**src/rtl/rx_frame_parser.sv**
```systemverilog
// Frame parser: qualifies the RX word stream, locks onto START/END framing, extracts the
// time stamp and forwards payload samples. Optional time-stamp continuity check: RX_FRAME_TS_CHECK_EN.
module rx_frame_parser #(
    parameter logic [15:0] START_WORD  = 16'hDEAD,
    parameter logic [15:0] END_WORD    = 16'hBEEF,
    parameter int unsigned PAYLOAD_LEN = 125,
    parameter int unsigned CNT_W       = 16
) (
    input  logic             rx_std_clkout,
    input  logic             rst,
    input  logic [1:0]       rx_syncstatus,
    input  logic [1:0]       rx_datak,
    input  logic [15:0]      RX_data,
    output logic [15:0]      sample_data,
    output logic             sample_valid,
    output logic             sample_sof,
    output logic             sample_eof,
    output logic [15:0]      frame_ts,
    output logic             frame_ts_valid,
    output logic             frame_ok,
    output logic             frame_err,
    output logic [1:0]       err_code,
    output logic [CNT_W-1:0] frame_cnt,
    output logic [CNT_W-1:0] err_cnt
);

    typedef enum logic [1:0] {StHunt, StTs, StPayload, StEndChk} state_e;

    localparam logic [15:0] LastIdx = 16'(PAYLOAD_LEN - 1);

    state_e      state;
    logic [15:0] pay_cnt;
    logic        link_ok;

    assign link_ok = (rx_syncstatus == 2'b11) && (rx_datak == 2'b00);

`ifdef RX_FRAME_TS_CHECK_EN
    logic [15:0] last_ts;
    logic        last_ts_valid;
    logic        ts_bad;

    // Modulo-2^16 wrap: 16'hFFFF followed by 16'h0000 is continuous.
    assign ts_bad = last_ts_valid && (RX_data != last_ts + 16'd1);
`endif

    function automatic logic [CNT_W-1:0] sat_inc(input logic [CNT_W-1:0] v);
        return (&v) ? v : v + CNT_W'(1);
    endfunction

    always_ff @(posedge rx_std_clkout) begin
        if (rst) begin
            state          <= StHunt;
            pay_cnt        <= '0;
            sample_data    <= '0;
            sample_valid   <= 1'b0;
            sample_sof     <= 1'b0;
            sample_eof     <= 1'b0;
            frame_ts       <= '0;
            frame_ts_valid <= 1'b0;
            frame_ok       <= 1'b0;
            frame_err      <= 1'b0;
            err_code       <= 2'b00;
            frame_cnt      <= '0;
            err_cnt        <= '0;
`ifdef RX_FRAME_TS_CHECK_EN
            last_ts        <= '0;
            last_ts_valid  <= 1'b0;
`endif
        end else begin
            sample_valid   <= 1'b0;
            sample_sof     <= 1'b0;
            sample_eof     <= 1'b0;
            frame_ts_valid <= 1'b0;
            frame_ok       <= 1'b0;
            frame_err      <= 1'b0;

            if (!link_ok) begin
                // Losing the link inside a frame truncates it; idle loss in HUNT is harmless.
                if (state != StHunt) begin
                    state     <= StHunt;
                    frame_err <= 1'b1;
                    err_code  <= 2'b01;
                    err_cnt   <= sat_inc(err_cnt);
`ifdef RX_FRAME_TS_CHECK_EN
                    last_ts_valid <= 1'b0;
`endif
                end
            end else begin
                case (state)
                    StHunt: begin
                        if (RX_data == START_WORD) begin
                            state <= StTs;
                        end
                    end
                    StTs: begin
                        frame_ts       <= RX_data;
                        frame_ts_valid <= 1'b1;
                        pay_cnt        <= '0;
                        state          <= StPayload;
`ifdef RX_FRAME_TS_CHECK_EN
                        if (ts_bad) begin
                            frame_err <= 1'b1;
                            err_code  <= 2'b11;
                            err_cnt   <= sat_inc(err_cnt);
                        end
                        last_ts       <= RX_data;
                        last_ts_valid <= 1'b1;
`endif
                    end
                    StPayload: begin
                        sample_data  <= RX_data;
                        sample_valid <= 1'b1;
                        sample_sof   <= (pay_cnt == 16'd0);
                        sample_eof   <= (pay_cnt == LastIdx);
                        if (pay_cnt == LastIdx) begin
                            state <= StEndChk;
                        end else begin
                            pay_cnt <= pay_cnt + 16'd1;
                        end
                    end
                    StEndChk: begin
                        if (RX_data == END_WORD) begin
                            frame_ok  <= 1'b1;
                            frame_cnt <= sat_inc(frame_cnt);
                            state     <= StHunt;
                        end else begin
                            frame_err <= 1'b1;
                            err_code  <= 2'b10;
                            err_cnt   <= sat_inc(err_cnt);
                            // A START_WORD in the end slot is taken as the next frame's start.
                            state     <= (RX_data == START_WORD) ? StTs : StHunt;
                        end
                    end
                    default: state <= StHunt;
                endcase
            end
        end
    end

endmodule

```
**config.mk**
```make
export PLATFORM = asap7
export DESIGN_NAME = rx_frame_parser
export DESIGN_NICKNAME = d
export VERILOG_FILES = /design/src/rtl/rx_frame_parser.sv
export SDC_FILE = /design/constraint.sdc
export NUM_CORES = 1
export LEC_CHECK = 0
export BUFFER_PORTS_ARGS = -buffer_cell BUFx2_ASAP7_75t_R
export CAP_MARGIN = 20
export CORE_MARGIN = 1.2
export CORE_UTILIZATION = 50
export CORNER = TC
export CTS_CLUSTER_DIAMETER = 8
export DETAILED_ROUTE_END_ITERATION = 10
export GPL_TIMING_DRIVEN = 0
export PLACE_DENSITY = 0.87
export SLEW_MARGIN = 20
export SYNTH_ARGS = -nofsm -noshare
export SYNTH_HDL_FRONTEND = slang
export SYNTH_SLANG_ARGS = --single-unit
```
**constraint.sdc**
```tcl
# times in ps, capacitances in fF
create_clock -name rx_std_clkout -period 271 [get_ports rx_std_clkout]
set_input_delay 27.1 -clock rx_std_clkout [delete_from_list [all_inputs] [get_ports rx_std_clkout]]
set_output_delay 27.1 -clock rx_std_clkout [all_outputs]
set_load 3 [all_outputs]
```
==> flow_metrics.py, run 1 <==
metrics = {
    "grt": {
        "grt_pass1_vias": 4712,
        "grt_pass1_wl_um": 2172,
        "grt_max_degree": 16,
        "track_usage": 0.09337,
        "grt_overflow": 0,
    },
    "place": {
        "gp_congestion": 0.5692,
        "hpwlAfterDp_um": 983.6,
        "io_buffer_count": 92,
    },
    "clock_network": {
        "cts_buffer_depth": 2,
        "clock_sinks": 90,
        "clk_pin_slew_ps": 29,
        "htree_levels": 3,
        "cts.root.buffer_cell": "BUFx4",
        "clk-insertion-delay-late_ps": 66,
        "cts_tree": "done",
        "cts_made_buffers": 9,
    },
    "setup_path": {
        "arrival_ps": 348,
        "crit_path_end_kind": "flop",
        "startpoint_type": "flop",
        "critPathRequiredTime_ps": 325,
        "crit_fanout": 4,
        "worstSetupPathType": "flop to flop",
    },
    "layout": {
        "drive_gt1_frac": 0.4668,
        "multi_input_area_um2": 29.74,
        "antenna_cells": 0,
        "area.sequential_um2": 26.24,
        "fillers": 569,
        "syn_to_final_growth_pct": 30.06,
        "nets": 664,
    },
    "sta": {
        "post-route-period-util": 1.084,
        "max_freq_mhz": 3405,
        "slew_headroom": 0.7967,
        "tightest_slew_ps": 65.04,
        "fin_ws_ps": -22.72,
        "whs_ps": 9.863,
        "fin_crit_ps": 293.7,
        "drv_slew": 0,
        "hold_viol": 0,
        "rsz0062_at_grt": "true",
        "finalSetupViolCount": 24,
        "fin_skew_ps": 5.046,
    },
    "die": {
        "boundaryPins": 94,
        "rows": 40,
        "start_util": 0.5139,
        "dieWidth_um": 13.40,
        "die_h_um": 13.40,
        "die_area_um2": 179.6,
        "core_um2": 117.8,
    },
    "synthesis": {
        "yosysWarnings": 1,
        "syn_avg_cell_area_um2": 0.1280,
        "yosysTopAreaCell": "DFFHQNx1",
        "ys_seq_elements": 90,
        "syn-num-nets": 495,
        "syn_area_um2": 60.54,
        "ys_types": 31,
        "synth_top_cell_area_share": 0.4335,
        "syn_inst": 473,
        "synth.area.top_cells": "DFFHQNx1, OA211x2, INVx1",
        "seq_area_frac_synth": 0.4335,
    },
    "pwr": {
        "power_leakage_nw": 85.47,
        "p_per_area_mw_per_mm2": 8858,
        "totalPowerFinal_mw": 0.6974,
        "vdd_drop_max_mv": 5.820,
    },
    "drt": {
        "routed_wirelength_um": 1397,
        "drt_pass1_iterations": 2,
        "postRouteAntennaNets": 0,
        "drt_iter0_drc": 109,
        "vias_per_cell": 6.860,
        "drc_errors": 0,
        "num_vias": 4987,
        "post_drt_wl_per_cell_um": 1.922,
    },
    "run": {
        "max_cap_violations": 0,
    },
    "run_status": {
        "violations": "setup timing",
        "status": "finished, violations left",
    },
    "min_path": {
        "hold_path.class": "input pin to flop",
    },
}
[cell families after synthesis]
| kind of cell | synth area share |
|---|---|
| AOI/OAI and AO/OA | 0.1917 |
| DFF | 0.4335 |
| and+or+nand+nor | 0.2558 |
| xor gates and xnor gates | 0.02408 |
| buffers and inverters | 0.09489 |
[layout make-up]
class | count | share of cell area
flip-flops and latches | 90 | 0.3333
well taps | 80 | 0.02963
repair buffers | 159 | 0.1585
inverters | 88 | 0.04944
clock inverters | 3 | 0.003704
clock buffers | 13 | 0.02389
plain buffers | 22 | 0.02370
multi-input cells | 272 | 0.3778
[routing by layer]
metal  part of all wire  vias up  routed length [µm]  global-route usage
M5                0.039        0                  55             0.03319
M6                    0        0                   0                   0
M2                 0.35     2653                 492              0.1956
M3                 0.50      323                 702              0.1945
M4                 0.10       67                 146             0.03026
M1                    -     1944                   -                   -
M7                    0        -                   0                   0
[registers in the layout (all words and copies together), names as in the netlist]
register	count
err_cnt	16
frame_cnt	16
frame_ts	16
pay_cnt	16
sample_data	16
err_code	2
state	2
frame_err	1
frame_ok	1
frame_ts_valid	1
sample_eof	1
sample_sof	1
sample_valid	1
[cell usage after synthesis]
| library cell | count |
|---|---|
| OR3x1 | 16 |
| INVx1 | 88 |
| AOI211x1 | 4 |
| OR5x1 | 10 |
| AND5x2 | 2 |
| AO32x1 | 1 |
| AO31x2 | 1 |
| AND3x1 | 22 |
| NOR2x1 | 8 |
| AOI21x1 | 7 |
| BUFx2 | 22 |
| AND4x1 | 14 |
| XNOR2x2 | 5 |
| OA211x2 | 45 |
| XNOR2x1 | 1 |
| DFFHQNx1 | 90 |
| OAI21x1 | 17 |
| AND3x2 | 2 |
| AO21x2 | 1 |
| NAND3x1 | 1 |
| AO21x1 | 24 |
| XOR2x2 | 3 |
| OA21x2 | 3 |
| OR4x1 | 10 |
| OR2x2 | 11 |
| BUFx6f | 2 |
| NOR3x1 | 4 |
| NAND2x1 | 36 |
| AND5x1 | 4 |
| OR3x2 | 1 |
| AND2x2 | 18 |
[power breakdown]
| part | switching [mW] | total [mW] | internal [mW] |
|---|---|---|---|
| registers | 0.00000000119 | 0.390 | 0.390 |
| logic | 0.0159 | 0.0267 | 0.0108 |
| clock network | 0.140 | 0.281 | 0.141 |
[metrics by stage]
| step | area (µm²) | TNS [ps] | cells | setup WS, ps | util |
|---|---|---|---|---|---|
| after global placement | 69.98 | -577.5 | 645 | -35.64 | 0.5941 |
| after detailed placement | 69.98 | -749.7 | 645 | -39.23 | 0.5941 |
| after global routing | 78.73 | -380.7 | 727 | -28.81 | 0.6683 |
| after CTS | 77.16 | -225.7 | 716 | -28.52 | 0.6550 |
| final | 78.73 | -197.5 | 727 | -22.72 | 0.6683 |
| after floorplan | 60.94 | -175.9 | 473 | -26.11 | - |
[critical path, cell delays in order, from the launching register on]
cell and delay (ps):
DFFHQNx1 58, OR3x1 36, OR3x1 31, OR5x1 50, OR4x1 49, XOR2x2 38
AND2x2 19
[worst paths after layout]
kind              slack (ps)  cells after the start                          end                     start
setup reg to reg         -23                      6     pay_cnt[13]$_SDFFE_PP0P_   pay_cnt[4]$_SDFFE_PP0P_
hold reg to reg           65                      1     err_cnt[14]$_SDFFE_PP0P_  err_cnt[14]$_SDFFE_PP0P_
hold / removal            10                      3  sample_data[2]$_SDFFE_PP0P_                RX_data[2]
setup / recovery         -23                      6     pay_cnt[13]$_SDFFE_PP0P_   pay_cnt[4]$_SDFFE_PP0P_
[placed cells by master (no fill, tap or decap), types with 2 or more instances in the layout]
master    Yosys  layout
NAND2x2       0       3
AND5x2        2       3
OA21x2        3       3
AND5x1        4       3
AND3x1       22      19
AND3x4        0       4
BUFx4         0       9
OAI21x1      17      17
OR4x1        10      10
NOR3x1        4       4
OR3x2         1       2
BUFx3         0      49
AOI21x1       7       7
OR2x2        11      11
OA211x2      45      45
AO21x2        1       2
AND4x1       14      13
AOI211x1      4       4
OR5x1        10      10
NOR2x1        8       8
NAND2x1      36      33
DFFHQNx1     90      90
INVx1        88      86
OR3x1        16      15
BUFx6f        2       6
AND2x2       18      17
XNOR2x2       5       5
INVx3         0       2
AO21x1       24      23
XOR2x2        3       3
BUFx10        0       2
BUFx2        22     126
[timing repair]
item,4_1_cts,5_1_grt
endpoints found under the setup margin,49,53
cloned,2,1
endpoints found under the hold margin,35,0
hold buffers,18,0
setup buffers,36,12
pin swaps,23,23
gates resized for setup,13,11
No activity file was read; power rests on OpenSTA's default activity.
==> run 2, diff against run 1 <==
--- a/config.mk
+++ b/config.mk
@@ -12,9 +12,7 @@
 export CORNER = TC
 export CTS_CLUSTER_DIAMETER = 8
 export DETAILED_ROUTE_END_ITERATION = 10
-export GPL_TIMING_DRIVEN = 0
 export PLACE_DENSITY = 0.87
-export SLEW_MARGIN = 20
 export SYNTH_ARGS = -nofsm -noshare
 export SYNTH_HDL_FRONTEND = slang
 export SYNTH_SLANG_ARGS = --single-unit
==> flow_metrics.py, run 2 (same netlist as run 1, synthesis figures left out) <==
metrics = {
    "place": {
        "dpl_cell_area_um2": 75.47,
        "hpwlAfterDp_um": 1004,
        "gp_congestion": 0.5584,
        "io_buffer_count": 93,
        "pre_cts_ws_ps": -19.99,
    },
    "die": {
        "die_area_um2": 179.6,
        "start_util": 0.5139,
        "boundaryPins": 94,
        "rows": 40,
        "die_h_um": 13.40,
        "core_um2": 117.8,
        "dieWidth_um": 13.40,
    },
    "drt": {
        "num_vias": 4974,
        "drc_errors": 0,
        "routed_wirelength_um": 1359,
        "postRouteAntennaNets": 0,
        "vias_per_cell": 6.632,
        "drt_iter0_drc": 110,
        "drt_pass1_iterations": 4,
        "post_drt_wl_per_cell_um": 1.812,
    },
    "sta": {
        "rsz0062_at_grt": "true",
        "finalSetupViolCount": 20,
        "fin_ws_ps": -20.73,
        "drv_slew": 0,
        "fin_crit_ps": 291.7,
        "post-route-period-util": 1.077,
        "fin_skew_ps": 4.605,
        "tightest_slew_ps": 76.02,
        "max_freq_mhz": 3428,
        "slew_headroom": 0.7624,
        "hold_viol": 0,
    },
    "layout": {
        "antenna_cells": 0,
        "final_area_um2": 80.25,
        "final_common_cell": "BUFx2",
        "nets": 688,
        "drive_gt1_frac": 0.4791,
        "layout_common_cells": "BUFx2, DFFHQNx1, BUFx3, INVx1, OA211x2",
        "fillers": 562,
        "syn_to_final_growth_pct": 32.56,
    },
    "setup_path": {
        "r2r_slack_ps": -21,
        "startpoint_type": "flop",
        "worstSetupPathType": "flop to flop",
        "reg2reg_depth": 6,
        "timing.rr.start": "pay_cnt[3]$_SDFFE_PP0P_",
        "crit_path_end_kind": "flop",
        "r2r_end": "pay_cnt[10]$_SDFFE_PP0P_",
        "critPathRequiredTime_ps": 324,
        "arrival_ps": 345,
        "crit_fanout": 4,
    },
    "run_status": {
        "violations": "setup timing",
        "status": "finished, violations left",
    },
    "clock_network": {
        "cts_tree": "done",
        "htree_levels": 3,
        "cts_made_buffers": 9,
        "clk-insertion-delay-late_ps": 65,
        "cts.root.buffer_cell": "BUFx4",
        "cts_buffer_depth": 2,
        "clock_sinks": 90,
        "clk_pin_slew_ps": 25,
    },
    "grt": {
        "grt_pass1_wl_um": 2184,
        "track_usage": 0.09250,
        "grt_pass1_vias": 4838,
        "grt_max_degree": 35,
        "grt_overflow": 0,
    },
    "min_path": {
        "min_from": "rst",
        "min_to": "err_code[0]$_SDFFE_PP0P_",
        "hold_path.class": "input pin to flop",
        "holdPathStages": 3,
    },
    "run": {
        "max_cap_violations": 0,
    },
    "pwr": {
        "power_leakage_nw": 90.68,
        "vdd_drop_max_mv": 5.743,
        "p_per_area_mw_per_mm2": 8299,
    },
}
==> run 2: how the worst max path moves through the flow <==
| stage | start | endpoint | slack [ps] | depth (start not counted) |
|---|---|---|---|---|
| floorplan | pay_cnt[2]$_SDFFE_PP0P_ | pay_cnt[13]$_SDFFE_PP0P_ | -26 | 6 |
| global placement | pay_cnt[3]$_SDFFE_PP0P_ | pay_cnt[13]$_SDFFE_PP0P_ | -17 | 6 |
| detailed placement | pay_cnt[3]$_SDFFE_PP0P_ | pay_cnt[10]$_SDFFE_PP0P_ | -20 | 6 |
| CTS | pay_cnt[3]$_SDFFE_PP0P_ | pay_cnt[10]$_SDFFE_PP0P_ | -19 | 6 |
| global route | pay_cnt[3]$_SDFFE_PP0P_ | pay_cnt[10]$_SDFFE_PP0P_ | -26 | 6 |
| finish | pay_cnt[3]$_SDFFE_PP0P_ | pay_cnt[10]$_SDFFE_PP0P_ | -21 | 6 |
==> run 2: layout make-up <==
cell class | count | area (µm²) | share of cell area
flip-flops and latches | 90 | 26.24 | 0.3270
inverters | 88 | 3.878 | 0.04833
clock buffers | 15 | 1.837 | 0.02289
well taps | 80 | 2.333 | 0.02907
multi-input cells | 272 | 29.20 | 0.3639
repair buffers | 205 | 16.75 | 0.2088
==> run 2: power breakdown <==
part           internal (mW)  switching [mW]  total, mW  leakage, nW
logic                 0.0104          0.0150     0.0254         68.7
clock network          0.123           0.127      0.250         2.34
registers              0.390   0.00000000113      0.390         19.7
==> run 2: routing by layer <==
metal  share of wire  wire [µm]  up-vias  track usage
M5             0.049         66        0      0.04092
M6                 0          0        0            0
M3              0.50        681      286       0.1906
M2              0.36        486     2634       0.1910
M4             0.092        125       63      0.02805
M7                 0          0        -            0
M1                 -          -     1991            -
==> run 2: repair_timing <==
action                                  CTS  global route
cloned                                    1             1
setup buffers                             6             7
pin swaps                                20            24
hold buffers                             17             0
endpoints found under the setup margin   27            35
endpoints found under the hold margin    36             0
gates resized for setup                   3             5
==> run 2: critical path: stages, from the launching register on <==
cell,delay [ps]
DFFHQNx1,56
OR3x1,35
OR3x1,33
OR5x1,50
OR4x1,49
XOR2x2,38
AND2x2,19
==> run 2: through the flow <==
step | hold slack [ps] | util | cells | setup TNS, ps | power, mW
global route | 4.278 | 0.6812 | 750 | -277.8 | 0.6793
floorplan | 46.50 | - | 473 | -175.9 | 0.4185
finish | 6.406 | 0.6812 | 750 | -127.6 | 0.6660
global placement | 56.07 | 0.6406 | 703 | -159.8 | 0.4279
detailed placement | 58.28 | 0.6406 | 703 | -244.8 | 0.4282
CTS | 4.305 | 0.6736 | 742 | -91.88 | 0.6677
==> run 3, diff against run 2 <==
--- a/config.mk
+++ b/config.mk
@@ -5,14 +5,15 @@
 export SDC_FILE = /design/constraint.sdc
 export NUM_CORES = 1
 export LEC_CHECK = 0
+export ABC_AREA = 1
 export BUFFER_PORTS_ARGS = -buffer_cell BUFx2_ASAP7_75t_R
 export CAP_MARGIN = 20
 export CORE_MARGIN = 1.2
-export CORE_UTILIZATION = 50
+export CORE_UTILIZATION = 52
 export CORNER = TC
 export CTS_CLUSTER_DIAMETER = 8
 export DETAILED_ROUTE_END_ITERATION = 10
-export PLACE_DENSITY = 0.87
+export PLACE_DENSITY = 0.88
 export SYNTH_ARGS = -nofsm -noshare
 export SYNTH_HDL_FRONTEND = slang
 export SYNTH_SLANG_ARGS = --single-unit
==> flow_metrics.py, run 3 <==
metrics = {
    "layout": {
        "antenna_cells": 0,
        "nets": 803,
        "drive_gt1_frac": 0.4122,
        "syn_to_final_growth_pct": 23.24,
        "fillers": 689,
        "final_common_cell": "BUFx2",
        "post-route-util": 0.6532,
        "layout_common_cells": "BUFx2, INVx1, DFFHQNx1, NAND2x1, NOR2x1",
    },
    "sta": {
        "fin_skew_ps": 4.493,
        "fin_crit_ps": 266.2,
        "tightest_slew_ps": 135.7,
        "max_freq_mhz": 3757,
        "drv_slew": 0,
        "hold_viol": 0,
        "slew_headroom": 0.5761,
        "rsz0062_at_grt": "true",
        "finalSetupViolCount": 0,
        "post-route-period-util": 0.9822,
        "fin_ws_ps": 4.835,
    },
    "synthesis": {
        "ys_types": 31,
        "syn_avg_cell_area_um2": 0.1241,
        "yosysWarnings": 1,
        "synthTopCellsByCount": "INVx1, DFFHQNx1, NAND2x1",
        "yosysTopAreaCell": "DFFHQNx1",
        "synth_ff_type": "DFFHQNx1",
        "postSynth.asyncResetShare": 0,
        "seq_area_frac_synth": 0.3477,
        "synth.area.top_cells": "DFFHQNx1, NAND2x1, NOR2x1",
        "syn_area_um2": 75.48,
        "ys_seq_elements": 90,
        "syn-num-nets": 630,
        "synth_top_cell_area_share": 0.3477,
        "yosysMostFrequentCell": "INVx1",
        "syn_inst": 608,
    },
    "run_status": {
        "status": "finished clean",
    },
    "setup_path": {
        "critPathRequiredTime_ps": 321,
        "max_stage_delay_ps": 72,
        "arrival_ps": 316,
        "startpoint_type": "flop",
        "crit_path_end_kind": "flop",
        "path_cells": "INVx2 -> NAND2x2 -> INVx2 -> OAI21x1 -> AOI21x1 -> BUFx3 -> OR2x2 -> AOI21x1",
        "worstSetupPathType": "flop to flop",
        "crit_fanout": 13,
        "crit_slowest_cell": "DFFHQNx1",
    },
    "place": {
        "gp_congestion": 0.5396,
        "pre_cts_ws_ps": -15.88,
        "io_buffer_count": 93,
        "hpwlAfterDp_um": 1120,
    },
    "drt": {
        "routed_wirelength_um": 1513,
        "vias_per_cell": 6.350,
        "postRouteAntennaNets": 0,
        "drt_iter0_drc": 87,
        "drc_errors": 0,
        "post_drt_wl_per_cell_um": 1.731,
        "num_vias": 5550,
        "drt_pass1_iterations": 3,
    },
    "die": {
        "start_util": 0.5300,
        "rows": 44,
        "die_h_um": 14.45,
        "boundaryPins": 94,
        "core_um2": 142.4,
        "die_area_um2": 208.7,
        "dieWidth_um": 14.45,
    },
    "pwr": {
        "switching_share": 0.2391,
        "pwr-share-comb": 0.057,
        "p_per_area_mw_per_mm2": 7110,
        "power_leakage_nw": 92.90,
        "p_sw_mw": 0.1581,
        "p_seq_frac": 0.590,
        "power.share.clock": 0.354,
        "p_int_mw": 0.5032,
        "vdd_drop_max_mv": 2.632,
    },
    "clock_network": {
        "clk-insertion-delay-late_ps": 66,
        "cts.root.buffer_cell": "BUFx4",
        "cts_made_buffers": 9,
        "cts_buffer_depth": 2,
        "htree_levels": 3,
        "clk_pin_slew_ps": 27,
        "clock_sinks": 90,
        "cts_tree": "done",
    },
    "grt": {
        "grt_pass1_vias": 5383,
        "grt_pass1_wl_um": 2430,
        "grt_overflow": 0,
        "grt_max_degree": 34,
        "track_usage": 0.08847,
    },
    "run": {
        "max_cap_violations": 0,
    },
    "min_path": {
        "hold_path.class": "input pin to flop",
    },
}
run 3: cell count changes in the layout (fill, tap and decap cells not counted), moves of 11 or more:
cell	delta
NOR2x1	+58
BUFx2	+16
XOR2x2	+15
AND3x1	-11
NOR2x2	+11
AO22x1	+16
OA211x2	-45
NAND3x1	+13
AOI21x1	+43
NAND2x2	+15
BUFx3	-32
NAND2x1	+34
OA21x2	+36
run 3: cell type report:
cell class	count	area, µm²	area share
Clock buffer	13	1.429	0.01536
Sequential cell	90	26.26	0.2823
Tap cell	88	2.566	0.02759
Multi-Input combinational cell	396	43.43	0.4669
Clock inverter	3	0.2479	0.002665
Inverter	99	4.461	0.04796
Timing Repair Buffer	185	14.62	0.1572
run 3: path summary, 6_finish.rpt:
path / slack (ps) / end / cells past startpoint / from
setup / recovery: 5 / pay_cnt[14]$_SDFFE_PP0P_ / 8 / state[1]$_SDFFE_PP0P_
hold / removal: 6 / frame_ts[14]$_SDFFE_PP0P_ / 3 / RX_data[14]
setup reg to reg: 5 / pay_cnt[14]$_SDFFE_PP0P_ / 8 / state[1]$_SDFFE_PP0P_
hold reg to reg: 57 / pay_cnt[5]$_SDFFE_PP0P_ / 1 / pay_cnt[5]$_SDFFE_PP0P_
run 3: logic make-up (layout without fill, tap and decap cells):
| group | Yosys count | in the layout | share of synthesized area |
|---|---|---|---|
| simple gates | 224 | 225 | 0.3011 |
| compound gates | 152 | 152 | 0.2246 |
| xor+xnor | 19 | 19 | 0.04037 |
| buf+inv | 123 | 300 | 0.08615 |
| flops | 90 | 90 | 0.3477 |
run 3: layer usage:
layer  wire, µm  up-vias  track usage
M7            0        -            0
M4          135       54      0.03551
M6            0        0            0
M1            -     2262            -
M3          776      273       0.1849
M5           46        0      0.02668
M2          554     2961       0.1823
run 3: worst max-delay path, delay by kind of cell, from the launching register on:
kind | cells | cell delay (ps)
AOI/OAI and AO/OA | 3 | 52
buffers and inverters | 3 | 73
DFF | 1 | 72
and+or+nand+nor | 2 | 49
run 3: timing repair:
action                                  4_1_cts  5_1_grt
setup buffers                                 1       14
endpoints found under the setup margin       13       33
cloned                                        1        0
endpoints found under the hold margin        32       19
pin swaps                                     1        8
hold buffers                                 22       12
resized for setup                             2        7
run 3: metrics by stage:
stage	power [mW]	cell area (µm²)	TNS [ps]	hold WS [ps]	instances
2_1_floorplan	0.4260	75.85	-132.2	36.23	608
3_5_place_dp	0.4362	86.91	-45.46	57.25	808
3_3_place_gp	0.4357	86.91	-9.457	56.47	808
5_1_grt	0.6776	93.02	-8.151	1.813	874
6_report	0.6614	93.02	0	6.263	874
4_1_cts	0.6592	90.44	0	0.2275	848
run 3: power groups by stage:
stage | registers, mW | logic [mW] | clock network, mW
2_1_floorplan | 0.407 | 0.0186 | 0
3_3_place_gp | 0.407 | 0.0283 | 0
6_report | 0.390 | 0.0376 | 0.234
3_5_place_dp | 0.407 | 0.0289 | 0
5_1_grt | 0.390 | 0.0390 | 0.249
4_1_cts | 0.390 | 0.0342 | 0.235
